$ cat src/rtl/pet_stats.sv
`timescale 1ns/1ps
// pet_stats: six-channel pet-status engine.
//
// A free-running divider produces a one-cycle `tick` every TICK_DIV clocks.
// Each tick ages the need selected by random[2:0] (0..5; 6/7 select nothing).
// Edge-detected care buttons relieve their need. A mode FSM (AWAKE / ASLEEP /
// DEAD) gates care and decay; a death counter moves the pet to DEAD after
// DEATH_TICKS consecutive ticks with health at MAX.
//
// Build option: define PET_STATS_SLEEP_EN to build the ASLEEP state with
// energy recovery and auto-wake. Without it, button [4] is a plain care
// press on energy and `asleep` is tied low.
//
// Ports:
//   clk        system clock
//   reset      asynchronous, active-high reset
//   inputs     buttons: [0] feed [1] play [2] medicine [3] clean
//              [4] sleep [5] socialize [7:6] unused
//   random     LFSR value, only [2:0] used
//   hunger, happiness, health, hygiene, energy, social
//              need levels, 0 = satisfied, MAX = critical
//   asleep     high in ASLEEP
//   dead       high in DEAD
//   alert      registered: any stat at MAX
//   tick       one-cycle pulse per tick period
module pet_stats #(
  parameter int STAT_W      = 4,
  parameter int TICK_DIV    = 1000,
  parameter int DECAY_STEP  = 1,
  parameter int CARE_STEP   = 1,
  parameter int DEATH_TICKS = 8
) (
  input  logic              clk,
  input  logic              reset,
  input  logic [7:0]        inputs,
  input  logic [7:0]        random,
  output logic [STAT_W-1:0] hunger,
  output logic [STAT_W-1:0] happiness,
  output logic [STAT_W-1:0] health,
  output logic [STAT_W-1:0] hygiene,
  output logic [STAT_W-1:0] energy,
  output logic [STAT_W-1:0] social,
  output logic              asleep,
  output logic              dead,
  output logic              alert,
  output logic              tick
);

  localparam int CW = (TICK_DIV > 1) ? $clog2(TICK_DIV) : 1;
  localparam int DW = (DEATH_TICKS > 0) ? $clog2(DEATH_TICKS + 1) : 1;

  localparam logic [CW-1:0]       TICK_LAST  = CW'(TICK_DIV - 1);
  localparam logic [DW-1:0]       DEATH_LAST = DW'(DEATH_TICKS);
  localparam logic [STAT_W-1:0]   MAX        = '1;
  localparam logic [STAT_W+1:0]   MAX_X      = {2'b00, MAX};
  localparam logic [STAT_W+1:0]   UP_X       = (STAT_W + 2)'(DECAY_STEP);
  localparam logic [STAT_W+1:0]   DN_X       = (STAT_W + 2)'(CARE_STEP);

  localparam int HEALTH_IDX = 2;
  localparam int ENERGY_IDX = 4;

`ifdef PET_STATS_SLEEP_EN
  // Button [4] is the sleep toggle, not a care button for energy.
  localparam logic [5:0] CARE_MASK = 6'b101111;
  typedef enum logic [1:0] {AWAKE, ASLEEP, DEAD} mode_t;
`else
  localparam logic [5:0] CARE_MASK = 6'b111111;
  typedef enum logic [0:0] {AWAKE, DEAD} mode_t;
`endif

  mode_t             state_q, state_d;
  logic [CW-1:0]     cnt_q;
  logic              tick_q;
  logic [5:0]        inputs_q;
  logic              armed_q;
  logic [5:0]        press_q;
  logic              alert_q;
  logic [DW-1:0]     dcnt_q, dcnt_d;
  logic [STAT_W-1:0] stat_q [6];
  logic [STAT_W-1:0] stat_d [6];
  logic [STAT_W+1:0] up     [6];
  logic [STAT_W+1:0] dn     [6];
  logic [2:0]        sel;
  logic              any_max;
  logic              unused_bits;

  assign unused_bits = ^{inputs[7:6], random[7:3]};

  // Saturating net step, evaluated two bits wider than the stat so that
  // both the underflow and the overflow side are visible.
  function automatic logic [STAT_W-1:0] sat_step(input logic [STAT_W-1:0] x,
                                                 input logic [STAT_W+1:0] u,
                                                 input logic [STAT_W+1:0] d);
    logic [STAT_W+1:0] s;
    s = {2'b00, x} + u;
    if (s < d) begin
      return '0;
    end
    s = s - d;
    if (s > MAX_X) begin
      return MAX;
    end
    return s[STAT_W-1:0];
  endfunction

  always_comb begin
    any_max = 1'b0;
    for (int unsigned i = 0; i < 6; i++) begin
      if (stat_q[i] == MAX) any_max = 1'b1;
    end
  end

  // Divider, button edge detect and alert register.
  // armed_q suppresses a press on the first clock after reset, so a button
  // still held when reset releases is not seen as a new press.
  always_ff @(posedge clk or posedge reset) begin
    if (reset) begin
      cnt_q    <= '0;
      tick_q   <= 1'b0;
      inputs_q <= '0;
      armed_q  <= 1'b0;
      press_q  <= '0;
      alert_q  <= 1'b0;
    end else begin
      cnt_q    <= (cnt_q == TICK_LAST) ? '0 : cnt_q + 1'b1;
      tick_q   <= (cnt_q == TICK_LAST);
      inputs_q <= inputs[5:0];
      armed_q  <= 1'b1;
      press_q  <= armed_q ? (inputs[5:0] & ~inputs_q) : '0;
      alert_q  <= any_max;
    end
  end

  // Mode FSM: next state, per-stat up/down steps and death counter.
  always_comb begin
    state_d = state_q;
    dcnt_d  = dcnt_q;
    sel     = random[2:0];
    for (int unsigned i = 0; i < 6; i++) begin
      up[i] = '0;
      dn[i] = '0;
    end

    case (state_q)
      AWAKE: begin
        for (int unsigned i = 0; i < 6; i++) begin
          if (tick_q && (sel == 3'(i))) up[i] = UP_X;
          if (press_q[i] && CARE_MASK[i]) dn[i] = DN_X;
        end
`ifdef PET_STATS_SLEEP_EN
        if (press_q[ENERGY_IDX]) state_d = ASLEEP;
`endif
      end
`ifdef PET_STATS_SLEEP_EN
      ASLEEP: begin
        if (tick_q) begin
          if (sel == 3'd0) up[0] = UP_X;
          dn[ENERGY_IDX] = DN_X;
        end
        if (press_q[ENERGY_IDX]) state_d = AWAKE;
      end
`endif
      default: begin
        // DEAD: no steps, stats hold
      end
    endcase

    for (int unsigned i = 0; i < 6; i++) begin
      stat_d[i] = sat_step(stat_q[i], up[i], dn[i]);
    end

`ifdef PET_STATS_SLEEP_EN
    if ((state_q == ASLEEP) && tick_q && (stat_d[ENERGY_IDX] == '0)) begin
      state_d = AWAKE;
    end
`endif

    // Death check uses health before this tick's update and overrides
    // any other transition.
    if (tick_q && (state_q != DEAD)) begin
      dcnt_d = (stat_q[HEALTH_IDX] == MAX) ? dcnt_q + 1'b1 : '0;
      if (dcnt_d == DEATH_LAST) state_d = DEAD;
    end
  end

  always_ff @(posedge clk or posedge reset) begin
    if (reset) begin
      state_q <= AWAKE;
      dcnt_q  <= '0;
      for (int unsigned i = 0; i < 6; i++) begin
        stat_q[i] <= '0;
      end
    end else begin
      state_q <= state_d;
      dcnt_q  <= dcnt_d;
      for (int unsigned i = 0; i < 6; i++) begin
        stat_q[i] <= stat_d[i];
      end
    end
  end

  assign hunger    = stat_q[0];
  assign happiness = stat_q[1];
  assign health    = stat_q[2];
  assign hygiene   = stat_q[3];
  assign energy    = stat_q[4];
  assign social    = stat_q[5];
`ifdef PET_STATS_SLEEP_EN
  assign asleep    = (state_q == ASLEEP);
`else
  assign asleep    = 1'b0;
`endif
  assign dead      = (state_q == DEAD);
  assign alert     = alert_q;
  assign tick      = tick_q;

endmodule

$ cat config.mk
export PLATFORM = ihp-sg13g2
export DESIGN_NAME = pet_stats
export DESIGN_NICKNAME = d
export VERILOG_FILES = /design/src/rtl/pet_stats.sv
export SDC_FILE = /design/constraint.sdc
export NUM_CORES = 1
export LEC_CHECK = 0
export BUFFER_PORTS_ARGS = -buffer_cell sg13g2_buf_2
export CAP_MARGIN = 20
export CORE_ASPECT_RATIO = 1.4
export CORE_MARGIN = 17
export CORE_UTILIZATION = 60
export CTS_BUF_LIST = sg13g2_buf_8
export DETAILED_ROUTE_END_ITERATION = 10
export GPL_ROUTABILITY_DRIVEN = 0
export GPL_TIMING_DRIVEN = 0
export HOLD_SLACK_MARGIN = 0.05
export PLACE_DENSITY = 0.95
export SYNTH_ARGS = -nofsm -noshare
export SYNTH_HDL_FRONTEND = slang
export SYNTH_SLANG_ARGS = --single-unit
export TNS_END_PERCENT = 20
$ cat constraint.sdc
create_clock -name clk -period 2.7 [get_ports clk]
set_input_delay 0.405 -clock clk [delete_from_list [all_inputs] [get_ports clk]]
set_output_delay 0.405 -clock clk [all_outputs]
set_load 0.02 [all_outputs]
==> results of run 1 <==
-- per-layer routing --
layer	GRT usage [%]	share of wire, %
Metal2	23.1	55
Metal3	10.7	38
Metal4	0.302	6.7
Metal5	0	0.27
-- power groups by stage --
stage / registers, W / clock network, W / logic, W
finish: 0.00120 / 0.000430 / 0.000405
global route: 0.00121 / 0.000468 / 0.000449
CTS: 0.00120 / 0.000439 / 0.000406
detailed placement: 0.00121 / 0 / 0.000403
global placement: 0.00122 / 0 / 0.000349
floorplan: 0.00125 / 0 / 0.000223
-- layout make-up --
type | count | share of cell area (%)
Multi-Input combinational cell | 252 | 40.3
Sequential cell | 54 | 42.9
Timing Repair Buffer | 67 | 8.97
Buffer | 19 | 2.38
Tie cell | 2 | 0.235
Clock inverter | 2 | 0.176
Clock buffer | 9 | 3.44
Inverter | 19 | 1.68
-- through the flow --
step | setup WS (ns) | utilization [%] | total power (W)
6_report | 1.11 | 70.7 | 0.00204
5_1_grt | 0.986 | 70.7 | 0.00212
4_1_cts | 1.14 | 70.7 | 0.00204
3_5_place_dp | 1.05 | 68.1 | 0.00161
3_3_place_gp | 0.786 | 65.6 | 0.00156
2_1_floorplan | 1.14 | - | 0.00147
-- flip-flops by register name, indices dropped and copies added (netlist names), 4 cells and up --
signal / count
cnt_q: 10
dcnt_q: 4
energy: 4
happiness: 4
health: 4
hunger: 4
hygiene: 4
inputs_q: 6
press_q: 6
social: 4
-- cells by family after synthesis --
family                    after synthesis
other                                   2
AOI/OAI and AO/OA                      73
and+or+nand+nor                       165
muxes                                   1
xor gates and xnor gates               13
buffers and inverters                  38
DFF                                    54
-- synthesized netlist by cell type (all sizes together) --
cell type and n:
or4 1, tielo 1, a221oi 11, and3 7, a22oi 3, nand4 17
nor2 35, a21o 2, nor3 25, nand3b 4, tiehi 1, a21oi 22
mux2 1, nand3 20, buf 19, or2 8, nor4 7, nor2b 10
nand2 17, nand2b 12, xnor2 8, dfrbpq 54, xor2 5, and2 2
inv 19, o21ai 35
-- worst min-delay path by stage --
stage,from,to,slack [ns],cells past startpoint
after floorplan,inputs_q[0],press_q[0],0.22,1
after global placement,inputs_q[4],press_q[4],0.22,1
after detailed placement,inputs_q[5],press_q[5],0.22,1
after CTS,inputs_q[2],press_q[2],0.23,1
after global routing,inputs_q[4],press_q[4],0.24,1
final,inputs_q[2],press_q[2],0.23,1
-- critical path, delay by kind of cell (launching register included) --
| family | cells | cell delay, ns |
|---|---|---|
| AND/OR/NAND/NOR | 3 | 0.70 |
| buffers and inverters | 3 | 0.40 |
| flip-flops | 1 | 0.19 |
| AO/OA/AOI/OAI | 2 | 0.17 |
==> metrics.md, run 1 <==
| Metric | Value |
|---|---|
| Hold Vio Cnt, Final | 0 |
| Max Freq | between 600 and 700 MHz |
| Crit Path Max Fanout | 8 |
| Synthesis-stage register bit count | 54 |
| Setup crit end | hunger[2] |
| Seq pwr share | 59.0% |
| Power Density | 330 nW/um2 |
| Fraction of synthesized cell area in xor and xnor cells | 3.50% |
| Worst Path Required | 2.74 ns |
| Reg2reg path depth | 8 |
| Slowest stage cell, crit path | nor4_2 |
| Synth Warn # | 1 |
| Die ar. | 16700 um2 |
| Worst Path Class, Setup | flip-flop to flip-flop |
| ANT nets after route | 0 |
| Starting Density | 61.8% |
| DP HPWL | around 7.4 mm |
| Net Count, Synth | 364 |
| TAP cells | 0 |
| Final Slew Violations | 0 |
| First-pass GRT wire length | 15.8 mm |
| Via Count | 2798 |
| # fillers | 416 |
| R2R setup slack | between 1 and 1.5 ns |
| Die Wd | approximately 110 um |
| Reg clk slew, reported paths | 0.03 ns |
| CTS root buf | buf_8 |
| Final wirelength | a little under 10 mm |
| Residual DRC | 0 |
| Slew HR | 80.4% |
| DRT Metal2 WL | 5.33 mm |
| Rows | 29 |
| Metal3 WL | 3.61 mm |
| Switching portion of total power | 22.6% |
| Setup violators final | 0 |
| Yosys top cell by area | dfrbpq_1 |
| CTS tree | done |
| Post_cts resized | 0 |
| Fin crit share | 58.8% |
| Worst stage delay on the critical path | 0.33 ns |
| Wire length on Metal4 | 641 um |
| Antenna violations before repair | 0 |
| Cells after synthesis | 346 |
| Core area | 8730 um2 |
| Main combinational cell family by area after synthesis | simple AND/OR/NAND/NOR gates |
| Antenna cells | 0 |
| Gate power share | 19.9% |
| Sequential area share after synthesis | between 40% and 50% |
| Area Growth Syn to Fin | 14.4% |
| Post-CTS setup buffers | 0 |
| Nets | 442 |
| Global-route usage over all layers | 8.22% |
| VDD IR max | about 5.0 mV |
| Worst Hold Class | flip-flop to flip-flop |
| Worst R2R End | hunger[2] |
| Hold slack final | roughly 0.23 ns |
| Startpoint types | flip-flop |
| Iter 0 DRT Violations | approximately 280 |
| Measured slew at the worst slew-check pin | 0.492 ns |
| Hold buffer count at CTS | 0 |
| Ratio of cells with drive above 1 in the final layout | 12.7% |
| Worst setup path startpoint | dead |
| Simple-gate share of the synthesized area | 28.6% |
| FF-to-FF Start | dead |
| Max Buffers Root-to-Sink | 2 |
| Die Span Y | 146 um |
| Number of top-level pins | 46 |
| H-tree lvl count | 3 |
| Cell Chain, Critical Path | buf_1 -> nand2b_2 -> buf_4 -> buf_1 -> nor4_2 -> nand4_1 -> o21ai_1 -> a221oi_1 |
| Mux share of post-synthesis cell area | 0.336% |
| Crit end category | flip-flop |
| Worst skew pair latency | 0.17 ns |
| WL/cell | 22.7 um |
| Most common cell after layout, fill and taps aside | dfrbpq_1 |
| Tmin final | between 1.5 and 2 ns |
| Synth cell types | 31 |
| PortBufs | 37 |
| Leading cell types in the layout, fill and taps excluded | dfrbpq_1 (54), buf_1 (47), buf_2 (38) |
| Multi-input logic area | 2490 um2 |
| Num CTS Buffers | 9 |
| Largest net degree at the start of global routing | 9 |
| Initial DRT Pass Iterations | 4 |
| Top cell type's share of synthesized area | 49.0% |
| Post-Route Setup TNS | 0 ns |
| MaxCap Viol Count | 0 |
| Gr ovfl total | 0 |
| Sequential Area | 2650 um2 |
| Vias in the first global route | 2603 |
| Clock Skew | 0.00335 ns |
| Area contributors post-synth | dfrbpq_1 (49%), o21ai_1 (5.9%), nor2_1 (4.7%), nor3_1 (3.9%), a21oi_1 (3.7%) |
| Pint | 0.00158 W |
| DR vias/cell | 6.60 |
| Pins over their fanout limit | 0 |
| RSZ-0062 raised after global routing | false |
| CP dominant cell by count | buf_1 |
| Status | complete, no violations |
| Clk sink count | 54 |
| Post-route insts no fill | 424 |
| Clock power frac | a little over a fifth |
| Synthesized area | 5400 um2 |
| Dpl cells | 413 |
| NetSw | 0.000459 W |
| Dpl cell area | 5950 um2 |
| Compound-cell area share of the yosys netlist | 13.6% |
| Mean Syn Cell Area | 15.6 um2 |
| Worst EP arrival | 1.62 ns |
| Final non-filler cell area | 6170 um2 |
| Leak Pwr | 190 nW |
(Power assumes the default switching activity.)
==> run 2: changes to the inputs <==
--- a/config.mk
+++ b/config.mk
@@ -9,7 +9,7 @@
 export CAP_MARGIN = 20
 export CORE_ASPECT_RATIO = 1.4
 export CORE_MARGIN = 17
-export CORE_UTILIZATION = 60
+export CORE_UTILIZATION = 59
 export CTS_BUF_LIST = sg13g2_buf_8
 export DETAILED_ROUTE_END_ITERATION = 10
 export GPL_ROUTABILITY_DRIVEN = 0
==> constraint.sdc (replaced) <==
create_clock -name clk -period 1.7 [get_ports clk]
set_input_delay 0.255 -clock clk [delete_from_list [all_inputs] [get_ports clk]]
set_output_delay 0.255 -clock clk [all_outputs]
set_load 0.02 [all_outputs]
==> run 2 against run 1 <==
Effect of this change: global-route usage increased by 0.10 points; clock power rose by 62%; combinational power increased by 62%; non-clock buffer count unchanged; register-to-register slack got worse by 0.98 ns; first-iteration DRC count fell by 15%; via count up 0.11%; count of clock-buffer cells in the layout stayed put; hold slack got worse by 0.059 ns; largest power group unchanged.
==> metrics.md, run 2 (synthesis results as in run 1) <==
| Metric | Value |
|---|---|
| CTS tree | done |
| Clock Skew | 0.00294 ns |
| Largest register by flop count | cnt_q |
| Starting Density | 61.4% |
| Crit end category | flip-flop |
| Worst Path Class, Setup | flip-flop to flip-flop |
| Die Wd | 115 um |
| Worst EP arrival | 1.61 ns |
| Tmin final | 1.57 ns |
| Dpl cell area | 5950 um2 |
| Gr ovfl total | 0 |
| DP HPWL | 7.40 mm |
| Max Buffers Root-to-Sink | 2 |
| Fin crit share | 92.2% |
| Fin util | between 70% and 80% |
| Clk sink count | 54 |
| Global-route usage over all layers | under 10% |
| Worst Hold Class | primary input to flip-flop |
| Final Slew Violations | 0 |
| Startpoint types | flip-flop |
| Dpl cells | 413 |
| Hold Vio Cnt, Final | 0 |
| Hold buffer count at CTS | 0 |
| DR vias/cell | roughly 6.6 |
| ANT nets after route | 0 |
| Max Freq | ~640 MHz |
| Power Density | about 530 nW/um2 |
| Nets | 442 |
| MaxCap Viol Count | 0 |
| Reg clk slew, reported paths | 0.03 ns |
| Residual DRC | 0 |
| Pint | 0.00250 W |
| Die Span Y | 147 um |
| Post-CTS setup buffers | 0 |
| Num CTS Buffers | 9 |
| Slew HR | just over 80% |
| Worst Path Required | between 1.5 and 2 ns |
| Largest net degree at the start of global routing | 9 |
| Setup WS pre-CTS | 0.123 ns |
| Measured slew at the worst slew-check pin | 0.455 ns |
| VDD IR max | ~4.7 mV |
| Fin worst setup slack | 0.132 ns |
| Rows | 29 |
| NetSw | 0.000753 W |
| WL/cell | 23.0 um |
| First-pass GRT wire length | 16.2 mm |
| Area Growth Syn to Fin | 14.4% |
| Seq pwr share | 58.6% |
| Iter 0 DRT Violations | between 200 and 250 |
| Via Count | 2801 |
| CTS root buf | buf_8 |
| Status | complete, no violations |
| TAP cells | 0 |
| Switching portion of total power | 23.1% |
| Number of top-level pins | 46 |
| Most common cell after layout, fill and taps aside | dfrbpq_1 |
| Leading cell types in the layout, fill and taps excluded | dfrbpq_1 (54), buf_1 (47), buf_2 (38) |
| H-tree lvl count | 3 |
| Initial DRT Pass Iterations | 4 |
| Post-route insts no fill | 424 |
| Post_cts resized | 0 |
| Max FFs per register | 10 |
| Gate power share | 20.1% |
| Setup violators final | 0 |
| Leak Pwr | 196 nW |
| Vias in the first global route | 2662 |
| Core area | 8790 um2 |
| Antenna cells | 0 |
| Antenna violations before repair | 0 |
| Pins over their fanout limit | 0 |
| Clock power frac | 21.3% |
| RSZ-0062 raised after global routing | false |
| Final non-filler cell area | just over 6000 um2 |
| Post-Route Setup TNS | 0 ns |
| Die ar. | ~17000 um2 |
| Worst skew pair latency | around 0.17 ns |
| Crit Path Max Fanout | 8 |
| Final wirelength | 9.73 mm |
| Largest regs | cnt_q (10), inputs_q (6), press_q (6) |
| PortBufs | 37 |
| Ratio of cells with drive above 1 in the final layout | 12.7% |
-- run 2: worst paths after layout --
path | startpoint | endpoint | slack [ns] | cells after the start
max in group asynchronous | reset | press_q[2] | 0.55 | 6
worst max register to register | dead | hunger[2] | 0.13 | 8
worst min register to register | inputs_q[5] | press_q[5] | 0.23 | 1
min in group asynchronous | reset | social[3] | 0.57 | 4
worst max-delay path | dead | hunger[2] | 0.13 | 8
worst min-delay path | inputs[0] | inputs_q[0] | 0.17 | 1
-- run 2: through the flow --
stage | total power (W) | hold WS, ns
final | 0.00326 | 0.173
after global routing | 0.00339 | 0.153
after CTS | 0.00327 | 0.164
after detailed placement | 0.00257 | 0.221
after global placement | 0.00249 | 0.221
after floorplan | 0.00234 | 0.218
-- run 2: area by class of cell --
cell class	instances	area, um2
flip-flops and latches	54	2650
fillers	420	2610
multi-input cells	252	2490
repair buffers	67	553
clock buffers	9	212
plain buffers	19	147
inverters	19	103
tie cells	2	14.5
clock inverters	2	10.9
-- run 2: power by group through the flow --
stage / clock (W) / sequential (W) / combinational [W]
2_1_floorplan: 0 / 0.00198 / 0.000355
3_3_place_gp: 0 / 0.00193 / 0.000557
3_5_place_dp: 0 / 0.00192 / 0.000649
4_1_cts: 0.000704 / 0.00191 / 0.000655
5_1_grt: 0.000752 / 0.00192 / 0.000724
6_report: 0.000695 / 0.00191 / 0.000655
-- run 2: metal layers --
| metal | part of all wire (%) | wire, um | global-route usage (%) |
|---|---|---|---|
| Metal4 | 7.2 | 699 | 0.788 |
| Metal5 | 0.082 | 8 | 0 |
| Metal2 | 55 | 5340 | 23.3 |
| Metal3 | 38 | 3690 | 10.5 |
-- run 2: critical path, stage by stage, from the launching register on --
cell      delay (ns)
dfrbpq_1        0.19
buf_1           0.14
nand2b_2        0.18
buf_4           0.11
buf_1           0.15
nor4_2          0.29
nand4_1         0.20
o21ai_1         0.07
a221oi_1        0.10
==> run 3: changes to the inputs <==
--- a/config.mk
+++ b/config.mk
@@ -6,16 +6,16 @@
 export NUM_CORES = 1
 export LEC_CHECK = 0
 export BUFFER_PORTS_ARGS = -buffer_cell sg13g2_buf_2
-export CAP_MARGIN = 20
 export CORE_ASPECT_RATIO = 1.4
 export CORE_MARGIN = 17
-export CORE_UTILIZATION = 59
+export CORE_UTILIZATION = 53
 export CTS_BUF_LIST = sg13g2_buf_8
+export CTS_CLUSTER_DIAMETER = 200
 export DETAILED_ROUTE_END_ITERATION = 10
 export GPL_ROUTABILITY_DRIVEN = 0
 export GPL_TIMING_DRIVEN = 0
 export HOLD_SLACK_MARGIN = 0.05
-export PLACE_DENSITY = 0.95
+export PLACE_DENSITY = 0.91
 export SYNTH_ARGS = -nofsm -noshare
 export SYNTH_HDL_FRONTEND = slang
 export SYNTH_SLANG_ARGS = --single-unit
==> constraint.sdc (replaced) <==
create_clock -name clk -period 1.42 [get_ports clk]
set_input_delay 0.213 -clock clk [delete_from_list [all_inputs] [get_ports clk]]
set_output_delay 0.213 -clock clk [all_outputs]
set_load 0.02 [all_outputs]
==> run 3 against run 2 <==
Effect of this change: cell area is 1.4% higher; via count is 0.96% higher; critical path type is now primary input to flip-flop; core utilization is 7.4 points lower.
==> metrics.md, run 3 (synthesis results as in run 1) <==
| Metric | Value |
|---|---|
| Status | complete, no violations |
| Leading cell types in the layout, fill and taps excluded | dfrbpq_1 (54), buf_1 (52), buf_2 (42) |
| Startpoint types | primary input |
| Number of top-level pins | 46 |
| H-tree lvl count | 3 |
| Initial DRT Pass Iterations | 4 |
| Final Slew Violations | 0 |
| Max Freq | 749 MHz |
| Sequential Area | around 2600 um2 |
| Design Power | approximately 0.0039 W |
| Largest net degree at the start of global routing | 9 |
| Setup violators final | 0 |
| ANT nets after route | 0 |
| Antenna violations before repair | 0 |
| DP HPWL | 7.30 mm |
| NetSw | 0.000880 W |
| Worst skew pair latency | roughly 0.18 ns |
| Num CTS Buffers | 9 |
| Crit end category | flip-flop |
| Dpl cell area | 5950 um2 |
| Crit Path Max Fanout | 8 |
| Multi-input logic area | between 2000 and 2500 um2 |
| Clock power frac | 21.1% |
| Antenna cells | 0 |
| Ratio of cells with drive above 1 in the final layout | 13.6% |
| TAP cells | 0 |
| Vias in the first global route | approximately 2600 |
| Pins over their fanout limit | 0 |
| Fin worst setup slack | 0.0843 ns |
| Most common cell after layout, fill and taps aside | dfrbpq_1 |
| First-pass GRT wire length | 15.9 mm |
| Worst Hold Class | primary input to flip-flop |
| Rows | 31 |
| # fillers | 508 |
| Global-route usage over all layers | around 7.6% |
| VDD IR max | 4.70 mV |
| Worst Path Required | around 1.5 ns |
| Leak Pwr | 265 nW |
| Residual DRC | 0 |
| Hold slack final | 0.132 ns |
| Starting Density | 54.2% |
| PortBufs | 37 |
| Setup WS pre-CTS | -0.120 ns |
| Worst Path Class, Setup | primary input to flip-flop |
| Die ar. | 18300 um2 |
| Switching portion of total power | 22.7% |
| Fin crit share | a little over nine tenths |
| Max FFs per register | 10 |
| Pint | 0.00300 W |
| Seq pwr share | 58.9% |
| Final non-filler cell area | 6260 um2 |
| DR vias/cell | 6.53 |
| Reg clk slew, reported paths | roughly 0.030 ns |
| CTS tree | done |
| Fin util | 62.8% |
| Power Density | 619 nW/um2 |
| Nets | 451 |
| Largest regs | cnt_q (10), inputs_q (6), press_q (6) |
| Core area | 9960 um2 |
| Measured slew at the worst slew-check pin | ~0.38 ns |
| Slew HR | 84.7% |
| Clk sink count | 54 |
| MaxCap Viol Count | 0 |
| CTS root buf | buf_8 |
| Worst EP arrival | between 1 and 1.5 ns |
| Max Buffers Root-to-Sink | 2 |
| Clock Skew | 0.00245 ns |
| WL/cell | around 23 um |
| Largest register by flop count | cnt_q |
| Gr ovfl total | 0 |
| Die Span Y | 153 um |
| Final wirelength | a little under 10 mm |
| Iter 0 DRT Violations | 370 |
| Die Wd | 119 um |
| Via Count | 2828 |
| Area Growth Syn to Fin | 15.9% |
| Tmin final | 1.34 ns |
| Hold Vio Cnt, Final | 0 |
| Gate power share | about 20% |
[run 3: critical path, stage by stage]
cell	delay (ns)
buf_2	0.06
buf_2	0.08
buf_1	0.16
nand2b_1	0.17
o21ai_1	0.34
xnor2_1	0.17
nor2_1	0.06
a221oi_1	0.10
[run 3: timing repair]
| item | in CTS | in global routing |
|---|---|---|
| endpoints found under the setup margin | 5 | 6 |
| hold buffers | 0 | 0 |
| gates resized for setup | 1 | 2 |
| setup buffers | 2 | 7 |
| pin swaps | 1 | 1 |
[run 3: final timing paths]
path / from / end / slack [ns] / cells after the start
setup / recovery: random[2] / health[1] / 0.08 / 8
hold / removal: inputs[1] / inputs_q[1] / 0.13 / 1
setup reg to reg: dead / social[2] / 0.10 / 6
hold reg to reg: inputs_q[3] / press_q[3] / 0.23 / 1
max in group asynchronous: reset / press_q[2] / 0.40 / 6
min in group asynchronous: reset / health[3] / 0.42 / 3
[run 3: layout make-up]
class / instances / share of cell area (%)
timing repair buffer: 76 / 10.0
multi-input combinational: 252 / 39.9
inverter: 19 / 1.65
buffer: 19 / 2.35
tie: 2 / 0.232
clock buffer: 9 / 3.39
clock inverter: 2 / 0.174
sequential: 54 / 42.3
[run 3: layer usage]
metal   up-vias  track usage, %  part of all wire [%]  wire length [um]
Metal1     1442               -                     -                 -
Metal2     1258            21.6                    53              5230
Metal3      128            9.96                    39              3830
Metal4        0           0.177                   7.3               715
Metal5        -               0                     0                 0
[run 3: power by group through the flow]
stage / registers, W / logic (W) / clock network [W]
after global placement: 0.00231 / 0.000668 / 0
after detailed placement: 0.00230 / 0.000763 / 0
final: 0.00228 / 0.000775 / 0.000818
after global routing: 0.00230 / 0.000853 / 0.000898
after floorplan: 0.00237 / 0.000424 / 0
after CTS: 0.00229 / 0.000769 / 0.000837
[run 3: through the flow]
stage | cells | TNS [ns]
finish | 433 | 0
global route | 433 | -0.00955
CTS | 426 | 0
detailed placement | 413 | -0.299
global placement | 383 | -15.65
floorplan | 346 | 0
